File: src/rtl/apb_gpio_ctrl.sv
// apb_gpio_ctrl: APB3 GPIO controller with per-pin direction, synchronised inputs,
// edge/level interrupts with write-1-to-clear status and optional per-pin debounce.
//
// Optional feature macro: GPIO_DEBOUNCE_EN (adds DEBOUNCE register at 0x20 and counters).
//
// Ports:
//   PCLK, PRESETN        clock, asynchronous active-low reset
//   PSEL/PENABLE/PWRITE  APB control
//   PADDR[7:0]           byte address (word aligned)
//   PWDATA/PRDATA        APB write / read data (32 bit)
//   PREADY, PSLVERR      always ready; error on unmapped access or write to DATA_IN
//   GPIO_IN              asynchronous pad inputs
//   GPIO_OUT, GPIO_OE    registered pad outputs and output enables
//   INT, INT_OR          registered per-pin interrupts and their OR
module apb_gpio_ctrl #(
    parameter int unsigned        IO_NUM      = 8,
    parameter int unsigned        SYNC_STAGES = 2,
    parameter logic [IO_NUM-1:0]  OUT_RESET   = '0,
    parameter logic [IO_NUM-1:0]  DIR_RESET   = '0
) (
    input  logic              PCLK,
    input  logic              PRESETN,
    input  logic              PSEL,
    input  logic              PENABLE,
    input  logic              PWRITE,
    input  logic [7:0]        PADDR,
    input  logic [31:0]       PWDATA,
    output logic [31:0]       PRDATA,
    output logic              PREADY,
    output logic              PSLVERR,
    input  logic [IO_NUM-1:0] GPIO_IN,
    output logic [IO_NUM-1:0] GPIO_OUT,
    output logic [IO_NUM-1:0] GPIO_OE,
    output logic [IO_NUM-1:0] INT,
    output logic              INT_OR
);

    localparam logic [7:0] AddrDataOut = 8'h00;
    localparam logic [7:0] AddrDir     = 8'h04;
    localparam logic [7:0] AddrDataIn  = 8'h08;
    localparam logic [7:0] AddrIntEn   = 8'h0C;
    localparam logic [7:0] AddrIntMode = 8'h10;
    localparam logic [7:0] AddrIntPol  = 8'h14;
    localparam logic [7:0] AddrIntBoth = 8'h18;
    localparam logic [7:0] AddrStatus  = 8'h1C;
    localparam logic [7:0] AddrDebounce = 8'h20;

    logic [IO_NUM-1:0] data_out_q, data_out_d, dir_q, dir_d;
    logic [IO_NUM-1:0] int_en_q, int_en_d, int_mode_q, int_mode_d;
    logic [IO_NUM-1:0] int_pol_q, int_pol_d, int_both_q, int_both_d;
    logic [IO_NUM-1:0] status_q, status_d, prev_q, prev_d, int_q, int_d;
    logic              int_or_q, int_or_d;
    logic [SYNC_STAGES-1:0][IO_NUM-1:0] sync_q, sync_d;

    logic [IO_NUM-1:0] sync_out, cond_in, wdata, rise, fall, edge_ev, lvl_ev, set, clr;
    logic              access, mapped, slv_err, wr_en;
    logic [31:0]       rdata;
    logic              unused_pwdata;

    assign unused_pwdata = ^PWDATA;
    assign wdata         = PWDATA[IO_NUM-1:0];
    assign sync_out      = sync_q[SYNC_STAGES-1];

    // Address decode and error response
    always_comb begin
        access = PSEL & PENABLE;
        unique case (PADDR)
            AddrDataOut, AddrDir, AddrDataIn, AddrIntEn,
            AddrIntMode, AddrIntPol, AddrIntBoth, AddrStatus: mapped = 1'b1;
`ifdef GPIO_DEBOUNCE_EN
            AddrDebounce: mapped = 1'b1;
`endif
            default: mapped = 1'b0;
        endcase
        slv_err = access & (~mapped | (PWRITE & (PADDR == AddrDataIn)));
        wr_en   = access & PWRITE & ~slv_err;
    end

    assign PSLVERR = slv_err;
    assign PREADY  = 1'b1;

`ifdef GPIO_DEBOUNCE_EN
    logic [15:0]              deb_cfg_q, deb_cfg_d;
    logic [IO_NUM-1:0][15:0]  cnt_q, cnt_d;
    logic [IO_NUM-1:0]        deb_val_q, deb_val_d;
    logic                     deb_wr;

    always_comb begin
        deb_wr    = wr_en & (PADDR == AddrDebounce);
        deb_cfg_d = deb_wr ? PWDATA[15:0] : deb_cfg_q;
        cnt_d     = cnt_q;
        deb_val_d = deb_val_q;
        for (int i = 0; i < IO_NUM; i++) begin
            if (deb_wr) begin
                cnt_d[i] = '0;
            end else if (sync_out[i] == deb_val_q[i]) begin
                cnt_d[i] = '0;
            end else if (({1'b0, cnt_q[i]} + 17'd1) >= {1'b0, deb_cfg_q}) begin
                // Input has differed for DEBOUNCE consecutive cycles: accept it
                deb_val_d[i] = sync_out[i];
                cnt_d[i]     = '0;
            end else begin
                cnt_d[i] = cnt_q[i] + 16'd1;
            end
        end
    end

    always_ff @(posedge PCLK or negedge PRESETN) begin
        if (!PRESETN) begin
            deb_cfg_q <= '0;
            cnt_q     <= '0;
            deb_val_q <= '0;
        end else begin
            deb_cfg_q <= deb_cfg_d;
            cnt_q     <= cnt_d;
            deb_val_q <= deb_val_d;
        end
    end

    // DEBOUNCE=0 bypasses the filter with no added latency
    assign cond_in = (deb_cfg_q == 16'd0) ? sync_out : deb_val_q;
`else
    assign cond_in = sync_out;
`endif

    // Event detection and next-state for all registers
    always_comb begin
        sync_d  = {sync_q[SYNC_STAGES-2:0], GPIO_IN};
        prev_d  = cond_in;
        rise    = cond_in & ~prev_q;
        fall    = ~cond_in & prev_q;
        edge_ev = (int_both_q & (rise | fall)) |
                  (~int_both_q & ((int_pol_q & rise) | (~int_pol_q & fall)));
        lvl_ev  = ~(cond_in ^ int_pol_q);
        set     = ((int_mode_q & edge_ev) | (~int_mode_q & lvl_ev)) & int_en_q;

        data_out_d = (wr_en && PADDR == AddrDataOut) ? wdata : data_out_q;
        dir_d      = (wr_en && PADDR == AddrDir)     ? wdata : dir_q;
        int_en_d   = (wr_en && PADDR == AddrIntEn)   ? wdata : int_en_q;
        int_mode_d = (wr_en && PADDR == AddrIntMode) ? wdata : int_mode_q;
        int_pol_d  = (wr_en && PADDR == AddrIntPol)  ? wdata : int_pol_q;
        int_both_d = (wr_en && PADDR == AddrIntBoth) ? wdata : int_both_q;
        clr        = (wr_en && PADDR == AddrStatus)  ? wdata : '0;

        // A new event wins over a simultaneous write-1-to-clear
        status_d = (status_q & ~clr) | set;
        int_d    = status_d & int_en_d;
        int_or_d = |int_d;
    end

    always_ff @(posedge PCLK or negedge PRESETN) begin
        if (!PRESETN) begin
            data_out_q <= OUT_RESET;
            dir_q      <= DIR_RESET;
            int_en_q   <= '0;
            int_mode_q <= '0;
            int_pol_q  <= '0;
            int_both_q <= '0;
            status_q   <= '0;
            prev_q     <= '0;
            sync_q     <= '0;
            int_q      <= '0;
            int_or_q   <= 1'b0;
        end else begin
            data_out_q <= data_out_d;
            dir_q      <= dir_d;
            int_en_q   <= int_en_d;
            int_mode_q <= int_mode_d;
            int_pol_q  <= int_pol_d;
            int_both_q <= int_both_d;
            status_q   <= status_d;
            prev_q     <= prev_d;
            sync_q     <= sync_d;
            int_q      <= int_d;
            int_or_q   <= int_or_d;
        end
    end

    // Read mux; unmapped addresses return 0
    always_comb begin
        rdata = '0;
        unique case (PADDR)
            AddrDataOut: rdata[IO_NUM-1:0] = data_out_q;
            AddrDir:     rdata[IO_NUM-1:0] = dir_q;
            AddrDataIn:  rdata[IO_NUM-1:0] = cond_in;
            AddrIntEn:   rdata[IO_NUM-1:0] = int_en_q;
            AddrIntMode: rdata[IO_NUM-1:0] = int_mode_q;
            AddrIntPol:  rdata[IO_NUM-1:0] = int_pol_q;
            AddrIntBoth: rdata[IO_NUM-1:0] = int_both_q;
            AddrStatus:  rdata[IO_NUM-1:0] = status_q;
`ifdef GPIO_DEBOUNCE_EN
            AddrDebounce: rdata[15:0] = deb_cfg_q;
`endif
            default:     rdata = '0;
        endcase
        PRDATA = (PSEL & ~PWRITE) ? rdata : 32'd0;
    end

    assign GPIO_OUT = data_out_q;
    assign GPIO_OE  = dir_q;
    assign INT      = int_q;
    assign INT_OR   = int_or_q;

endmodule
File: config.mk
export PLATFORM = asap7
export DESIGN_NAME = apb_gpio_ctrl
export DESIGN_NICKNAME = d
export VERILOG_FILES = /design/src/rtl/apb_gpio_ctrl.sv
export SDC_FILE = /design/constraint.sdc
export NUM_CORES = 1
export LEC_CHECK = 0
export ABC_AREA = 0
export BUFFER_PORTS_ARGS = -buffer_cell BUFx4_ASAP7_75t_R
export CORE_MARGIN = 1
export CORE_UTILIZATION = 35
export CORNER = BC
export DETAILED_ROUTE_END_ITERATION = 8
export SETUP_SLACK_MARGIN = 5.0
export SYNTH_ARGS = -nofsm -noshare
export SYNTH_HDL_FRONTEND = slang
export SYNTH_SLANG_ARGS = --single-unit
File: constraint.sdc
# times in ps, capacitances in fF
create_clock -name PCLK -period 295 [get_ports PCLK]
set_clock_uncertainty 20 [all_clocks]
set_input_delay 44.25 -clock PCLK [delete_from_list [all_inputs] [get_ports PCLK]]
set_output_delay 44.25 -clock PCLK [all_outputs]
set_load 1 [all_outputs]
File: asap7_excerpts/config.mk
# Some lines of asap7/config.mk
# The design's config.mk overrides what is set with ?=.
export DONT_USE_CELLS          = *x1p*_ASAP7* *xp*_ASAP7*
export DONT_USE_CELLS          += SDF* ICG*
export IO_PLACER_H             ?= M4
export IO_PLACER_V             ?= M5
export PLACE_DENSITY ?= 0.60
export MIN_ROUTING_LAYER       ?= M2
export MIN_CLK_ROUTING_LAYER   ?= M4
export MAX_ROUTING_LAYER       ?= M7
File: asap7_excerpts/tech.lef
# Some lines of asap7/lef/asap7_tech_1x_201209.lef
LAYER M2
  TYPE ROUTING ;
  DIRECTION HORIZONTAL ;
  WIDTH 0.018 ;
  PITCH 0.045 0.036 ;
END M2
LAYER M3
  TYPE ROUTING ;
  DIRECTION VERTICAL ;
  PITCH 0.036 ;
  WIDTH 0.018 ;
END M3
LAYER M4
  TYPE ROUTING ;
  DIRECTION HORIZONTAL ;
  PITCH 0.048 ;
  WIDTH 0.024 ;
END M4
LAYER M5
  TYPE ROUTING ;
  DIRECTION VERTICAL ;
  PITCH 0.048 ;
  WIDTH 0.024 ;
END M5
LAYER M6
  TYPE ROUTING ;
  DIRECTION HORIZONTAL ;
  PITCH 0.064 ;
  WIDTH 0.032 ;
END M6
LAYER M7
  TYPE ROUTING ;
  DIRECTION VERTICAL ;
  PITCH 0.064 ;
  WIDTH 0.032 ;
  TYPE ROUTING ;
  DIRECTION VERTICAL ;
END M7
# Some lines of asap7/lef/asap7sc7p5t_28_R_1x_220121a.lef
SITE asap7sc7p5t
  CLASS CORE ;
  SIZE 0.054 BY 0.270 ;
END asap7sc7p5t
File: asap7_excerpts/setRC.tcl
# Some lines of asap7/setRC.tcl
# Resistance in kohm and capacitance in fF, per um of wire. Final timing uses extracted values instead.
set_layer_rc -layer M2 -resistance 4.62311E-02 -capacitance 1.84542E-01
set_layer_rc -layer M3 -resistance 3.63251E-02 -capacitance 1.53955E-01
set_layer_rc -layer M4 -resistance 2.03083E-02 -capacitance 1.89434E-01
set_layer_rc -layer M5 -resistance 1.93005E-02 -capacitance 1.71593E-01
set_layer_rc -layer M6 -resistance 1.18619E-02 -capacitance 1.76146E-01
set_layer_rc -layer M7 -resistance 1.25311E-02 -capacitance 1.47030E-01
set_wire_rc -signal -resistance 3.23151E-02 -capacitance 1.73323E-01
set_wire_rc -clock -resistance 5.13971E-02 -capacitance 1.44549E-01
File: asap7_excerpts/cells.lib
/* Excerpt of the cell library that the flow read, with its values unchanged. It holds, for a
   selection of cell families, the type with the most total area after synthesis of run 1. It also
   covers part of the worst setup path after synthesis of run 1. Delay tables are given for some
   arcs of that path. Further tables are examples, with their first few index points only. All files
   have the units and conditions of the first. Other cells, attributes and tables are omitted. */
/* asap7/lib/NLDM/asap7sc7p5t_INVBUF_RVT_FF_nldm_220122.lib.gz */
library (asap7sc7p5t_INVBUF_RVT_FF_nldm_211120) {
  delay_model : table_lookup;
  capacitive_load_unit (1,ff);
  leakage_power_unit : "1pW";
  time_unit : "1ps";
  voltage_unit : "1V";
  nom_temperature : 0;
  nom_voltage : 0.77;
  operating_conditions (PVT_0P77V_0C) {
    process : 1;
    temperature : 0;
    voltage : 0.77;
  }
  lu_table_template (delay_template_7x7_x1) {
    variable_1 : input_net_transition;
    variable_2 : total_output_net_capacitance;
  }
  cell (BUFx2_ASAP7_75t_R) {
    area : 0.0729;
    leakage_power () {
      value : 86.9786;
    }
    pin (Y) {
      direction : output;
      function : "A";
      max_capacitance : 92.16;
      timing () {
        related_pin : "A";
        timing_sense : positive_unate;
        timing_type : combinational;
        cell_fall (delay_template_7x7_x1) {
          index_1 ("5, 10, 20, 40, 80, 160, 320");
          index_2 ("1.44, 2.88, 5.76, 11.52, 23.04, 46.08, 92.16");
          values ( \
            "13.3951, 15.6055, 19.421, 26.363, 39.8217, 66.6058, 120.096", \
            "15.033, 17.2451, 21.0313, 27.9712, 41.4448, 68.2199, 121.71", \
            "18.1586, 20.3794, 24.1683, 31.066, 44.5322, 71.325, 124.821", \
            "22.9131, 25.2633, 29.1814, 36.1697, 49.6531, 76.4239, 129.922", \
            "29.5341, 32.0679, 36.0939, 43.2757, 56.7233, 83.4518, 136.725", \
            "38.7051, 41.5085, 45.8997, 53.2235, 66.7106, 93.3994, 146.873", \
            "51.8613, 55.0698, 59.9474, 67.7138, 81.4166, 108.192, 161.789" \
          );
        }
      }
    }
    pin (A) {
      direction : input;
      capacitance : 0.577042;
    }
  }
}
/* asap7/lib/NLDM/asap7sc7p5t_OA_RVT_FF_nldm_211120.lib.gz */
library (asap7sc7p5t_OA_RVT_FF_nldm_211120) {
  power_lut_template (power_template_7x7_x1) {
    variable_1 : input_transition_time;
    variable_2 : total_output_net_capacitance;
  }
  cell (OA21x2_ASAP7_75t_R) {
    area : 0.10206;
    leakage_power () {
      value : 118.393;
    }
    pin (Y) {
      direction : output;
      function : "(A1 * B) + (A2 * B)";
      max_capacitance : 92.16;
      internal_power () {
        related_pin : "B";
        when : "(!A1 * A2)";
        rise_power (power_template_7x7_x1) {
          index_1 ("5, 10, 20");
          index_2 ("1.44, 2.88");
          values ( \
            "0.2211, 0.231332", \
            "0.215092, 0.224645", \
            "0.210249, 0.217085" \
          );
        }
      }
    }
    pin (A1) {
      direction : input;
      capacitance : 0.618357;
    }
    pin (A2) {
      direction : input;
      capacitance : 0.64849;
    }
    pin (B) {
      direction : input;
      capacitance : 0.636321;
    }
  }
}
/* asap7/lib/NLDM/asap7sc7p5t_SIMPLE_RVT_FF_nldm_211120.lib.gz */
library (asap7sc7p5t_SIMPLE_RVT_FF_nldm_250407) {
  lu_table_template (delay_template_7x7) {
    variable_1 : input_net_transition;
    variable_2 : total_output_net_capacitance;
  }
  cell (NAND2x1_ASAP7_75t_R) {
    area : 0.08748;
    cell_leakage_power : 73.0228;
    leakage_power () {
      value : 73.0228;
    }
    pin (Y) {
      direction : output;
      function : "(!A) + (!B)";
      max_capacitance : 46.08;
    }
    pin (A) {
      direction : input;
      capacitance : 1.07898;
    }
    pin (B) {
      direction : input;
      capacitance : 1.08055;
    }
  }
  cell (OR3x4_ASAP7_75t_R) {
    area : 0.13122;
    pin (Y) {
      direction : output;
      function : "(A) + (B) + (C)";
      max_capacitance : 184.32;
      timing () {
        related_pin : "C";
        timing_sense : positive_unate;
        timing_type : combinational;
        cell_fall (delay_template_7x7) {
          index_1 ("5, 10, 20, 40, 80, 160, 320");
          index_2 ("2.88, 5.76, 11.52, 23.04, 46.08, 92.16, 184.32");
          values ( \
            "34.1687, 37.5568, 42.9987, 51.8624, 67.0532, 94.9519, 149.189", \
            "35.1063, 38.4922, 43.9326, 52.7975, 67.9941, 95.8719, 150.137", \
            "36.7885, 40.1743, 45.6113, 54.4858, 69.6734, 97.6124, 151.841", \
            "40.102, 43.4789, 48.9102, 57.7804, 72.9834, 100.866, 155.106", \
            "45.6716, 49.1467, 54.6932, 63.6983, 78.9848, 106.962, 161.161", \
            "54.7051, 58.2806, 64.0344, 73.2932, 88.8404, 116.937, 171.275", \
            "69.88, 73.5758, 79.6405, 89.2827, 105.235, 133.635, 188.079" \
          );
        }
      }
    }
    pin (A) {
      direction : input;
      capacitance : 0.654447;
    }
    pin (B) {
      direction : input;
      capacitance : 0.61331;
    }
    pin (C) {
      direction : input;
      capacitance : 0.642274;
    }
  }
}
/* asap7/lib/NLDM/asap7sc7p5t_SEQ_RVT_FF_nldm_220123.lib */
library (asap7sc7p5t_SEQ_RVT_FF_nldm_220123) {
  power_lut_template (passive_power_template_7x1) {
    variable_1 : input_transition_time;
  }
  cell (DFFASRHQNx1_ASAP7_75t_R) {
    area : 0.37908;
    leakage_power () {
      value : 190.671;
    }
    pin (QN) {
      direction : output;
      function : "IQN";
      max_capacitance : 46.08;
    }
    pin (CLK) {
      direction : input;
      capacitance : 0.503152;
      internal_power () {
        when : "(!D * !RESETN * !SETN * !QN)";
        rise_power (passive_power_template_7x1) {
          index_1 ("5, 10");
          values ( \
            "0.3345, 0.32966" \
          );
        }
      }
    }
    pin (D) {
      direction : input;
      capacitance : 0.623429;
    }
    pin (RESETN) {
      direction : input;
      capacitance : 0.802909;
    }
    pin (SETN) {
      direction : input;
      capacitance : 1.16446;
    }
    ff (IQN,IQNN) {
      clear : "!SETN";
      clocked_on : "CLK";
      next_state : "!D";
      preset : "!RESETN";
    }
  }
}
# Yosys cells after proc, flatten, opt, wreduce, memory -nomap -nowiden
# Memories as Yosys holds them, arrays and structs flattened.
# Cells that the tools add are included.
# totals
reg_bits,89
mem_bits_ro,32
inputBits,53
out_inout_bits,59
word_cells,69
n_memories,1
# op_classes
eq_ne,7
mux,5
n_bitwise,34
reduce_logical,10
# mem_list
memory,words,word_bits,rd,rd_clocked_by_memory_dff,wr,line,text
(no name shown),32,1,1,0,0,67,unique case (PADDR)
# op_table
cell,n
AND 8 bit,11
one-hot mux 8 bit (8 select lines),1
inverter 8 bit,7
OR 8 bit,5
equality test 8 x 5 -> 1 bit (second input constant),4
two-way mux 8 bit,3
equality test 8 x 4 -> 1 bit (second input constant),2
equality test 8 x 3 -> 1 bit (second input constant),1
logical NOT 8 bit,1
OR reduction 8 bit,1
bitwise XOR 8 bit,1
logical AND 1 bit,7
AND 1 bit,6
logical NOT 3 bit,1
inverter 1 bit,3
two-way mux 1 bit,1
OR 1 bit,1

# Depth between registers and ports, before layout
# Gate-level depths: netlist of run 1.
# logic_depth
depth_word,14
mapped_depth,9
ltp_nobuf,6

# Least setup slack after synthesis of run 1
# No wires, ideal clock.
# synth_path
path_type,input port to output port
start,in PADDR[5]
end,out PRDATA[7]
t_arrival_ps,206.0
required_time_ps,230.8
path_slack_ps,24.8
path_stages,7
path_buffers,1
path_cell_list,OR3x4 OR4x1 BUFx2 OA22x2 OA211x2 OA211x2 NOR2x1
# synth_via
elab_chain_len,3
elab_cells_between_ends,10
classes_between,eq/ne: 7; mux: 2; reduce/logical: 1
# synth_rtl
item,line,text
start: declaration,26,"input logic [7:0] PADDR,"
equality test 8 x 5 -> 1 bit (tied with other cells),182,unique case (PADDR)
one-hot mux 8 bit (8 select lines) *,182,
two-way mux 8 bit *,196,PRDATA = (PSEL & ~PWRITE) ? rdata : 32'd0;
end: declaration,28,"output logic [31:0] PRDATA,"
# Mark *: on every way between the ends. The rest lies on a longest branch, timed or not.

# Final worst setup path of run 1
# layout_path
start,in PADDR[2]
end,out PRDATA[1]
# The elaborated chain is that of the path after synthesis.

# Use of the excerpt's cells after synthesis of run 1
# synth_cell_usage
cell_type,n,total_area_um2
DFFASRHQNx1,89,33.738
OA21x2,55,5.613
NAND2x1,49,4.287
BUFx2,42,3.062
OR3x4,1,0.131
types not in the excerpt (30),206,19.187
all cells,442,66.018

# Slew, load and delay along the worst setup path after synthesis of run 1
# No wires, ideal clock.
# synth_launch
path_type,input port to output port
input_arrival_ps,44.2
# synth_path_arcs
cell_type,pins,edges,input_transition_ps,load_cap_fF,arc_delay_ps
OR3x4,C to Y,fall to fall,0.0,1.22,31.3
OR4x1,C to Y,fall to fall,11.8,0.58,25.6
BUFx2,A to Y,fall to fall,9.2,7.24,22.5
OA22x2,B1 to Y,fall to fall,20.8,0.44,20.8
OA211x2,C to Y,fall to fall,6.5,0.44,25.6
OA211x2,C to Y,fall to fall,8.7,1.10,27.6
NOR2x1,B to Y,fall to rise,10.4,1.00,8.2
# synth_capture
t_arrival_ps,206.0
required_time_ps,230.8
path_slack_ps,24.8

==> metrics.md, run 1 <==
| Metric | Value |
|---|---|
| Adder-cell area share of the yosys netlist | `0%` |
| Via/cell ratio | `6.32` |
| CP max FO | `4` |
| CP delay by family, top | `simple AND/OR/NAND/NOR gates` |
| MaxCap Viol Count | `0` |
| P_int | `around 0.53 mW` |
| Worst r2r src | `int_pol_q[5]` |
| R2R Setup Slk | `83 ps` |
| Switch share | `between 20% and 30%` |
| Compound-Gate Fraction of Synth Area | `21.2%` |
| Yosys warns | `1` |
| Die area | `between 200 and 250 µm²` |
| Final WL | `between 1000 and 1500 µm` |
| Pwr dens | `8800 nW/µm²` |
| TritonCTS sink count | `89` |
| Fmax | `3480 MHz` |
| Register clock-pin slew on the reported worst setup and hold paths | `20 ps` |
| Vias in the first global route | `4,380` |
| Clock root buffer | `BUFx4` |
| Synth-to-layout area growth | `27.5%` |
| Dominant combinational cell family by area after synthesis | `compound AO/OA/AOI/OAI gates` |
| Reg2reg end | `INT_OR` |
| M3 WL | `between 600 and 700 µm` |
| TritonCTS clock tree | `done` |
| Post-DP HPWL | `1060 µm` |
| Crit path DAT | `223 ps` |
| Crit-path max cell delay | `33 ps` |
| WHS | `-3.76 ps` |
| Cts bufs inserted | `9` |
| H-tree levels | `3` |
| Crit Path Class | `input pin to primary output` |
| Buffers and inverters on the worst path | `3` |
| M4 WL post-DR | `129 µm` |
| Failing checks | `negative hold slack` |
| Initial Util | `35.8%` |
| M2 wire length | `583 µm` |
| Die Y | `15.7 µm` |
| Max-slew headroom | `24.2%` |
| Vias | `4,731` |
| Startpoint types | `input pin` |
| Synthesized netlist cell count | `442` |
| Ant diodes | `0` |
| Top FF cell, synth | `DFFASRHQNx1` |
| Die width | `15.7 µm` |
| Crit-path cells | `BUFx4 > OR3x1 > OR4x1 > BUFx3 > OA22x2 > OA211x2 > AND3x1 > NOR2x1 > BUFx4f` |
| Fraction of layout cells with a size suffix above 1 | `between 30% and 40%` |
| Critical-path top delay cell | `OR4x1` |
| Hold Crit Class | `input pin to asynchronous set/reset pin` |
| GRT Overall Usage | `under 10%` |
| Nets | `697` |
| Flop pwr share | `49.7%` |
| Latest clock arrival within the worst-skew pair | `about 48 ps` |
| Core Area | `184 µm²` |
| Ys async rst share | `100%` |
| 1st-pass router iterations | `4` |
| Simple-gate share of the synthesized area | `15.2%` |
| Max clock buf depth | `2` |
| Setup Viol. Count Final | `0` |
| R2R depth | `6` |
| Critical path endpoint category | `primary output` |
| Post-synthesis xor/xnor area fraction | `3.16%` |
| Fin. Hold Viols | `1` |
| DR WL/cell | `~2 µm` |
| Lkg Pwr | `52.8 nW` |
| RSZ-0062 raised after global routing | `yes` |
| Number of remaining DRC errors | `0` |
| Fillers | `965` |
| Seq cells post-synth | `between 80 and 90` |
| Worst-margin pin slew | `242 ps` |
| Layout Utilization | `45.7%` |
| Fin crit period | `287 ps` |
| Mapped cell area | `66.0 µm²` |
| Sequential element share of the synthesized area | `51.1%` |
| Peak supply drop | `~2200 µV` |
| Net Switching | `0.207 mW` |
| Max-slew violation count | `0` |
| Syn Area/Cell | `0.149 µm²` |
| # port buffers | `62` |
| Status | `finished, violations left` |
| First-pass GRT wire length | `2280 µm` |
| Clock Power Share | `39.1%` |
| Rows | `50` |
| Period utilisation layout | `97.4%` |
| GPL Wtd Cong | `0.540` |
| Yosys cell types | `35` |
| Detailed router's first-iteration violation count | `171` |
| Largest net degree at the start of global routing | `90` |
| Combinational fraction of design power | `between 10% and 20%` |
| Top Ports | `112` |
| GRT overflow | `0` |
| Routed Antenna Nets | `0` |
| Req. time, crit path | `231 ps` |
per-layer routing:
metal  global-route usage, %  part of all wire (%)
M2                      17.3                    40
M3                      14.3                    47
M4                      2.30                   8.8
M5                      2.64                   3.7
M6                         0                     0
M7                         0                     0
cell type report:
class | count | area [µm²] | share of cell area (%)
Clock buffer | 12 | 1.50 | 1.78
Clock inverter | 3 | 0.277 | 0.329
Inverter | 62 | 2.73 | 3.24
Multi-Input combinational cell | 244 | 26.1 | 31.0
Sequential cell | 89 | 33.7 | 40.1
Tap cell | 100 | 2.92 | 3.46
Tie cell | 114 | 4.99 | 5.92
Timing Repair Buffer | 124 | 11.9 | 14.1
what timing repair did:
action | CTS | global route
setup buffers | 1 | 0
pin swaps | 10 | 4
setup endpoints to repair | 8 | 7
gates resized for setup | 10 | 1
hold buffers | 27 | 6
hold endpoints to repair | 55 | 9
power groups by stage:
stage	Combinational, mW	Clock [mW]	Sequential (mW)
final	0.0827	0.289	0.368
after global placement	0.0721	0	0.379
after CTS	0.0804	0.295	0.368
after detailed placement	0.0723	0	0.379
after global routing	0.0877	0.307	0.368
after floorplan	0.0447	0	0.378
cell usage in the layout (no fill, tap or decap), drive strengths merged, types with 10 or more instances in the layout:
master	n
BUF	136
DFFASRHQN	89
INV	65
XOR2	10
TIEHI	90
TIELO	24
AND2	14
OR2	10
AO21	17
OAI22	13
NAND2	49
OR3	12
OA21	55
Yosys cell counts (3+ instances only):
master / instances / area (µm²)
OA22x2: 7 / 1.02
OA222x2: 3 / 0.525
OR4x1: 6 / 0.612
OA21x2: 55 / 5.61
AOI21x1: 5 / 0.583
OA211x2: 6 / 0.700
OAI21x1: 7 / 0.816
AO21x1: 17 / 1.49
XOR2x2: 10 / 1.60
DFFASRHQNx1: 89 / 33.7
AO22x1: 7 / 0.919
AND2x2: 14 / 1.22
XNOR2x2: 3 / 0.481
INVx1: 62 / 2.71
NOR2x1: 6 / 0.525
NAND2x1: 49 / 4.29
OR2x2: 10 / 0.875
OAI22x1: 13 / 1.90
OR3x1: 10 / 0.875
BUFx2: 42 / 3.06
how the worst max path moves through the flow:
stage | slack, ps | cells past startpoint | endpoint | start
finish | 8 | 9 | PRDATA[1] | PADDR[2]
global route | 4 | 9 | PRDATA[1] | PADDR[1]
CTS | 6 | 9 | PRDATA[2] | PADDR[0]
detailed placement | -6 | 8 | PRDATA[5] | PADDR[5]
global placement | -6 | 8 | PRDATA[5] | PADDR[5]
floorplan | 25 | 7 | PRDATA[7] | PADDR[5]
registers in the layout, summed over array words and instances, names as in the netlist:
signal      flops
int_mode_q      8
int_en_q        8
GPIO_OE         8
INT             8
prev_q          8
cond_in         8
int_both_q      8
INT_OR          1
status_q        8
GPIO_OUT        8
int_pol_q       8
sync_d          8
worst reg2reg max path: stages (launching register included):
cell	delay (ps)
DFFASRHQNx1	57
XNOR2x2	32
NAND2x1	7
AND4x1	26
OAI21x1	11
AO22x1	21
OR5x1	34
per-stage QoR:
stage                     total power [mW]  setup TNS, ps  instances  worst slack (ps)  instance area, µm²
after floorplan                      0.422              0        554              24.8                70.9
after global placement               0.451          -12.6        699             -6.30                79.8
after detailed placement             0.451          -12.4        699             -6.34                79.8
after CTS                            0.744              0        742              6.00                83.7
after global routing                 0.763              0        748              3.52                84.2
final                                0.741              0        748              7.76                84.2
logic make-up after synthesis:
logic type,Yosys count
AND/OR/NAND/NOR,108
buffers and inverters,107
AO/OA/AOI/OAI,123
XOR/XNOR,13
other,2
flip-flops,89
No activity file was read; power rests on OpenSTA's default activity.
==> run 2: changes to the inputs <==
--- a/config.mk
+++ b/config.mk
@@ -11,6 +11,7 @@
 export CORE_UTILIZATION = 35
 export CORNER = BC
 export DETAILED_ROUTE_END_ITERATION = 8
+export RECOVER_POWER = 25
 export SETUP_SLACK_MARGIN = 5.0
 export SYNTH_ARGS = -nofsm -noshare
 export SYNTH_HDL_FRONTEND = slang
==> metrics.md, run 2 (same netlist as run 1, synthesis figures left out) <==
| Metric | Value |
|---|---|
| Setup Viol. Count Final | `0 (unchanged)` |
| Hold Crit Start | `sync_d[15]` |
| Routed Antenna Nets | `0 (unchanged)` |
| GPL Wtd Cong | `0.540 (unchanged)` |
| Post-DP HPWL | `1060 µm (unchanged)` |
| Worst-margin pin slew | `358 ps (+116 ps)` |
| GR Util M3 | `14.3% (unchanged)` |
| Latest clock arrival within the worst-skew pair | `48 ps (about the same)` |
| Dpl ws | `-6.34 ps (unchanged)` |
| Die area | `248 µm² (unchanged)` |
| Fraction of layout cells with a size suffix above 1 | `39.4% (unchanged)` |
| Die Y | `15.7 µm (unchanged)` |
| R2R Setup Slk | `83 ps (about the same)` |
| Die width | `15.7 µm (unchanged)` |
| Max clock buf depth | `2 (unchanged)` |
| Nets | `697 (unchanged)` |
| Placed Instances | `699 (unchanged)` |
| Number of remaining DRC errors | `0 (unchanged)` |
| Crit Path Class | `input pin to primary output` |
| Fmax | `3480 MHz (unchanged)` |
| Fin. Hold Viols | `0 (-1)` |
| Peak supply drop | `2250 µV (about the same)` |
| Lkg Pwr | `52.8 nW (about the same)` |
| M2 Use GR | `17.3% (unchanged)` |
| Max-slew violation count | `80 (+80)` |
| Clock root buffer | `BUFx4` |
| DR WL/cell | `1.95 µm (unchanged)` |
| Initial Util | `35.8% (unchanged)` |
| RSZ-0062 raised after global routing | `yes` |
| H-tree levels | `3 (unchanged)` |
| Period utilisation layout | `97.4% (unchanged)` |
| Final Instance Area | `84.2 µm² (about the same)` |
| Crit path setup slack, layout | `7.76 ps (unchanged)` |
| Final WL | `1460 µm (unchanged)` |
| Via/cell ratio | `6.33 (about the same)` |
| Top Ports | `112 (unchanged)` |
| Pwr dens | `8810 nW/µm² (+0.17%)` |
| Status | `finished, violations left` |
| Critical path endpoint category | `primary output` |
| Hold endpoint | `cond_in[7]` |
| Ant diodes | `0 (unchanged)` |
| TritonCTS sink count | `89 (unchanged)` |
| TritonCTS clock tree | `done` |
| # port buffers | `62 (unchanged)` |
| Crit path DAT | `223 ps (about the same)` |
| Req. time, crit path | `231 ps (about the same)` |
| Detailed router's first-iteration violation count | `171 (unchanged)` |
| CP max FO | `4 (unchanged)` |
| Cts bufs inserted | `9 (unchanged)` |
| Max-slew headroom | `-11.9% (-36 points)` |
| GRT busiest layer | `M2` |
| GRT overflow | `0 (unchanged)` |
| Final non-filler cell total | `748 (unchanged)` |
| MaxCap Viol Count | `0 (unchanged)` |
| Failing checks | `max-slew violations` |
| Core Area | `184 µm² (unchanged)` |
| Reg2reg end | `INT_OR` |
| Startpoint types | `input pin` |
| Hold Crit Class | `flip-flop to flip-flop` |
| First-pass GRT wire length | `2280 µm (unchanged)` |
| Fin crit period | `287 ps (unchanged)` |
| Worst r2r src | `int_pol_q[5]` |
| Commonest non-fill, non-tap cells in the layout | `90 x TIEHIx1, 89 x DFFASRHQNx1, 64 x BUFx4, 61 x INVx1, 55 x OA21x2` |
| Synth-to-layout area growth | `27.5% (about the same)` |
| Vias in the first global route | `4,380 (unchanged)` |
| Rows | `50 (unchanged)` |
| Post-Place Cell Area | `79.8 µm² (unchanged)` |
| Vias | `4,733 (+0.042%)` |
| Commonest non-fill, non-tap cell in the layout | `TIEHIx1` |
| Hold path depth | `1` |
| 1st-pass router iterations | `4 (unchanged)` |
| GRT Overall Usage | `7.42% (unchanged)` |
| R2R depth | `6 (unchanged)` |
| Largest net degree at the start of global routing | `90 (unchanged)` |
| Register clock-pin slew on the reported worst setup and hold paths | `20 ps (about the same)` |
| M4 usage | `2.30% (unchanged)` |
run 2: worst max-delay path by stage:
stage	to	cells after the start	start	slack, ps
CTS	PRDATA[2]	9	PADDR[0]	6
detailed placement	PRDATA[5]	8	PADDR[5]	-6
finish	PRDATA[1]	9	PADDR[2]	8
floorplan	PRDATA[7]	7	PADDR[5]	25
global route	PRDATA[1]	9	PADDR[1]	4
global placement	PRDATA[5]	8	PADDR[5]	-6
run 2: what timing repair did:
action,4_1_cts,5_1_grt
setup buffers,1,0
resized for setup,10,1
endpoints found under the setup margin,8,7
hold buffers,27,6
endpoints found under the hold margin,55,9
pin swaps,10,4
run 2: final cells by class:
type                            count  area, µm²
Clock buffer                       12       1.50
Clock inverter                      3      0.277
Tie cell                          114       4.99
Timing Repair Buffer              124       11.9
Inverter                           62       2.73
Tap cell                          100       2.92
Multi-Input combinational cell    244       26.1
Fill cell                         966        100
Sequential cell                    89       33.7
run 2: worst max-delay path, cell delays in order:
cell	delay (ps)
BUFx4	17
OR3x1	28
OR4x1	33
BUFx3	18
OA22x2	18
OA211x2	25
AND3x1	15
NOR2x1	9
BUFx4f	13
run 2: through the flow:
| step | hold slack, ps | util (%) | power (mW) | TNS [ps] |
|---|---|---|---|---|
| 2_1_floorplan | 7.35 | - | 0.422 | 0 |
| 3_3_place_gp | 11.0 | 43.2 | 0.451 | -12.6 |
| 3_5_place_dp | 11.1 | 43.2 | 0.451 | -12.4 |
| 4_1_cts | 0.157 | 45.4 | 0.744 | 0 |
| 5_1_grt | 6.86 | 45.6 | 0.764 | 0 |
| 6_report | 9.12 | 45.6 | 0.742 | 0 |
run 2: per-layer routing:
layer | part of all wire, % | wire (µm)
M7 | 0 | 0
M6 | 0 | 0
M5 | 3.7 | 54
M4 | 8.8 | 129
M3 | 47 | 692
M2 | 40 | 583
run 2: where the power goes:
part	internal (mW)	total [mW]	switching [mW]
logic	0.0371	0.0825	0.0454
registers	0.364	0.370	0.00541
clock network	0.133	0.289	0.156
total	0.535	0.742	0.207
==> run 3: changes to the inputs <==
==> constraint.sdc (replaced) <==
# times in ps, capacitances in fF
create_clock -name PCLK -period 310 [get_ports PCLK]
set_clock_uncertainty 20 [all_clocks]
set_input_delay 46.5 -clock PCLK [delete_from_list [all_inputs] [get_ports PCLK]]
set_output_delay 46.5 -clock PCLK [all_outputs]
set_load 1 [all_outputs]
==> metrics.md, run 3 (same netlist as run 1, synthesis figures left out) <==
| Metric | Value |
|---|---|
| Fin. Hold Viols | `0 (unchanged)` |
| Core Area | `184 µm² (unchanged)` |
| Fillers | `958 (-0.83%)` |
| Top Ports | `112 (unchanged)` |
| Vias | `4,649 (-1.8%)` |
| M4 WL post-DR | `129 µm (unchanged)` |
| GRT overflow | `0 (unchanged)` |
| Number of remaining DRC errors | `0 (unchanged)` |
| Startpoint types | `input pin` |
| Placed Instances | `686 (-1.9%)` |
| Crit Path Class | `input pin to primary output` |
| M3 WL | `717 µm (+3.6%)` |
| Commonest non-fill, non-tap cells in the layout | `90 x TIEHIx1, 89 x DFFASRHQNx1, 68 x BUFx4, 62 x INVx1, 55 x OA21x2` |
| Status | `finished, final reports clean` |
| Area of the multi-input gates | `26.5 µm² (+1.2%)` |
| Die width | `15.7 µm (unchanged)` |
| Period utilisation layout | `between 90% and 100%` |
| Final WL | `1480 µm (+1.6%)` |
| First-pass GRT wire length | `2270 µm (-0.40%)` |
| Nets | `680 (-2.4%)` |
| Initial Util | `35.8% (unchanged)` |
| Routed Antenna Nets | `0 (unchanged)` |
| Layout Utilization | `44.8% (-0.86 points)` |
| Latest clock arrival within the worst-skew pair | `49 ps (about the same)` |
| 1st-pass router iterations | `3 (-1)` |
| CP max FO | `4 (unchanged)` |
| Critical path endpoint category | `primary output` |
| Pwr dens | `8580 nW/µm² (-2.7%)` |
| MaxCap Viol Count | `0 (unchanged)` |
| TritonCTS clock tree | `done` |
| Fmax | `3270 MHz` |
| M2 wire length | `586 µm (+0.51%)` |
| Max-slew violation count | `0 (-100%)` |
| Detailed router's first-iteration violation count | `104 (-39%)` |
| Worst-margin pin slew | `304 ps (-53.6 ps)` |
| Setup_tns | `0 ps (unchanged)` |
| R2R Setup Slk | `96 ps (+13 ps)` |
| Synth-to-layout area growth | `25.1%` |
| TritonCTS sink count | `89 (unchanged)` |
| Max clock buf depth | `2 (unchanged)` |
| Vias in the first global route | `4,239 (-3.2%)` |
| Hold Crit Class | `input pin to flip-flop` |
| RSZ-0062 raised after global routing | `yes` |
| DR WL/cell | `2.03 µm (+3.9%)` |
| Post-DP HPWL | `1040 µm (-1.4%)` |
| Via/cell ratio | `6.36 (+0.51%)` |
| Cts bufs inserted | `9 (unchanged)` |
| # port buffers | `62 (unchanged)` |
| GPL Wtd Cong | `0.544 (+0.67%)` |
| Max-slew headroom | `4.85% (+17 points)` |
| Req. time, crit path | `244 ps (+13 ps)` |
| Ant diodes | `0 (unchanged)` |
| Die Y | `15.7 µm (unchanged)` |
| H-tree levels | `3 (unchanged)` |
| Fin crit period | `~310 ps` |
| Crit path DAT | `239 ps (+16 ps)` |
| Sequential cell area | `33.7 µm² (unchanged)` |
| Commonest non-fill, non-tap cell in the layout | `TIEHIx1` |
| Fraction of layout cells with a size suffix above 1 | `37.7% (-1.6 points)` |
| Final non-filler cell total | `731 (-2.3%)` |
| Die area | `248 µm² (unchanged)` |
| Largest net degree at the start of global routing | `90 (unchanged)` |
| Lkg Pwr | `50.0 nW (-5.2%)` |
| Peak supply drop | `2390 µV (+6.3%)` |
| GRT Overall Usage | `7.46% (+0.032 points)` |
| Clock root buffer | `BUFx4` |
| Rows | `50 (unchanged)` |
| Setup Viol. Count Final | `0 (unchanged)` |
| WHS | `3.19 ps (-5.93 ps)` |
| Register clock-pin slew on the reported worst setup and hold paths | `20 ps (about the same)` |
run 3: cell type report:
class	instances	area share, %
timing repair buffer	107	12.1
clock buffer	12	1.82
multi-input combinational	244	32.0
inverter	62	3.28
sequential	89	40.9
clock inverter	3	0.335
tie	114	6.04
tap	100	3.53
run 3: timing repair:
action                                  in CTS  in global routing
endpoints found under the setup margin       3                  7
pin swaps                                    3                  6
resized for setup                            0                  7
endpoints found under the hold margin       45                  5
hold buffers                                24                  5
setup buffers                                0                  1
run 3: through the flow:
stage,power [mW],setup WS [ps],cell area [µm²]
finish,0.708,4.58,82.6
global placement,0.428,3.53,78.2
CTS,0.708,5.54,81.7
global route,0.728,1.22,82.6
floorplan,0.402,35.3,70.9
detailed placement,0.428,2.94,78.2
run 3: per-layer routing:
layer | part of all wire (%) | track usage [%] | vias to the layer above
M3 | 48 | 14.5 | 280
M6 | 0 | 0 | 0
M4 | 8.7 | 2.17 | 58
M2 | 40 | 17.4 | 2617
M1 | - | - | 1694
M5 | 3.3 | 2.46 | 0
M7 | 0 | 0 | -
run 3: worst max-delay path, stage by stage:
cell	delay, ps
BUFx4	18
OR3x4	32
OR4x1	37
BUFx3	19
OA22x2	18
OA211x2	28
AND3x4	19
NOR2x2	7
BUFx6f	12
run 3: final timing paths:
path	startpoint	end	cells after the start
worst min register to register	sync_d[9]	cond_in[1]	1
min in group asynchronous	PRESETN	GPIO_OUT[3]	1
max in group asynchronous	PRESETN	prev_q[5]	1
worst min-delay path	GPIO_IN[6]	sync_d[14]	3
worst max-delay path	PADDR[5]	PRDATA[1]	9
worst max register to register	int_pol_q[5]	INT_OR	6
run 3: report_power, final:
part,leakage (nW),switching [mW],internal (mW)
registers,10.9,0.00514,0.346
clock network,1.43,0.154,0.127
logic,37.7,0.0430,0.0333
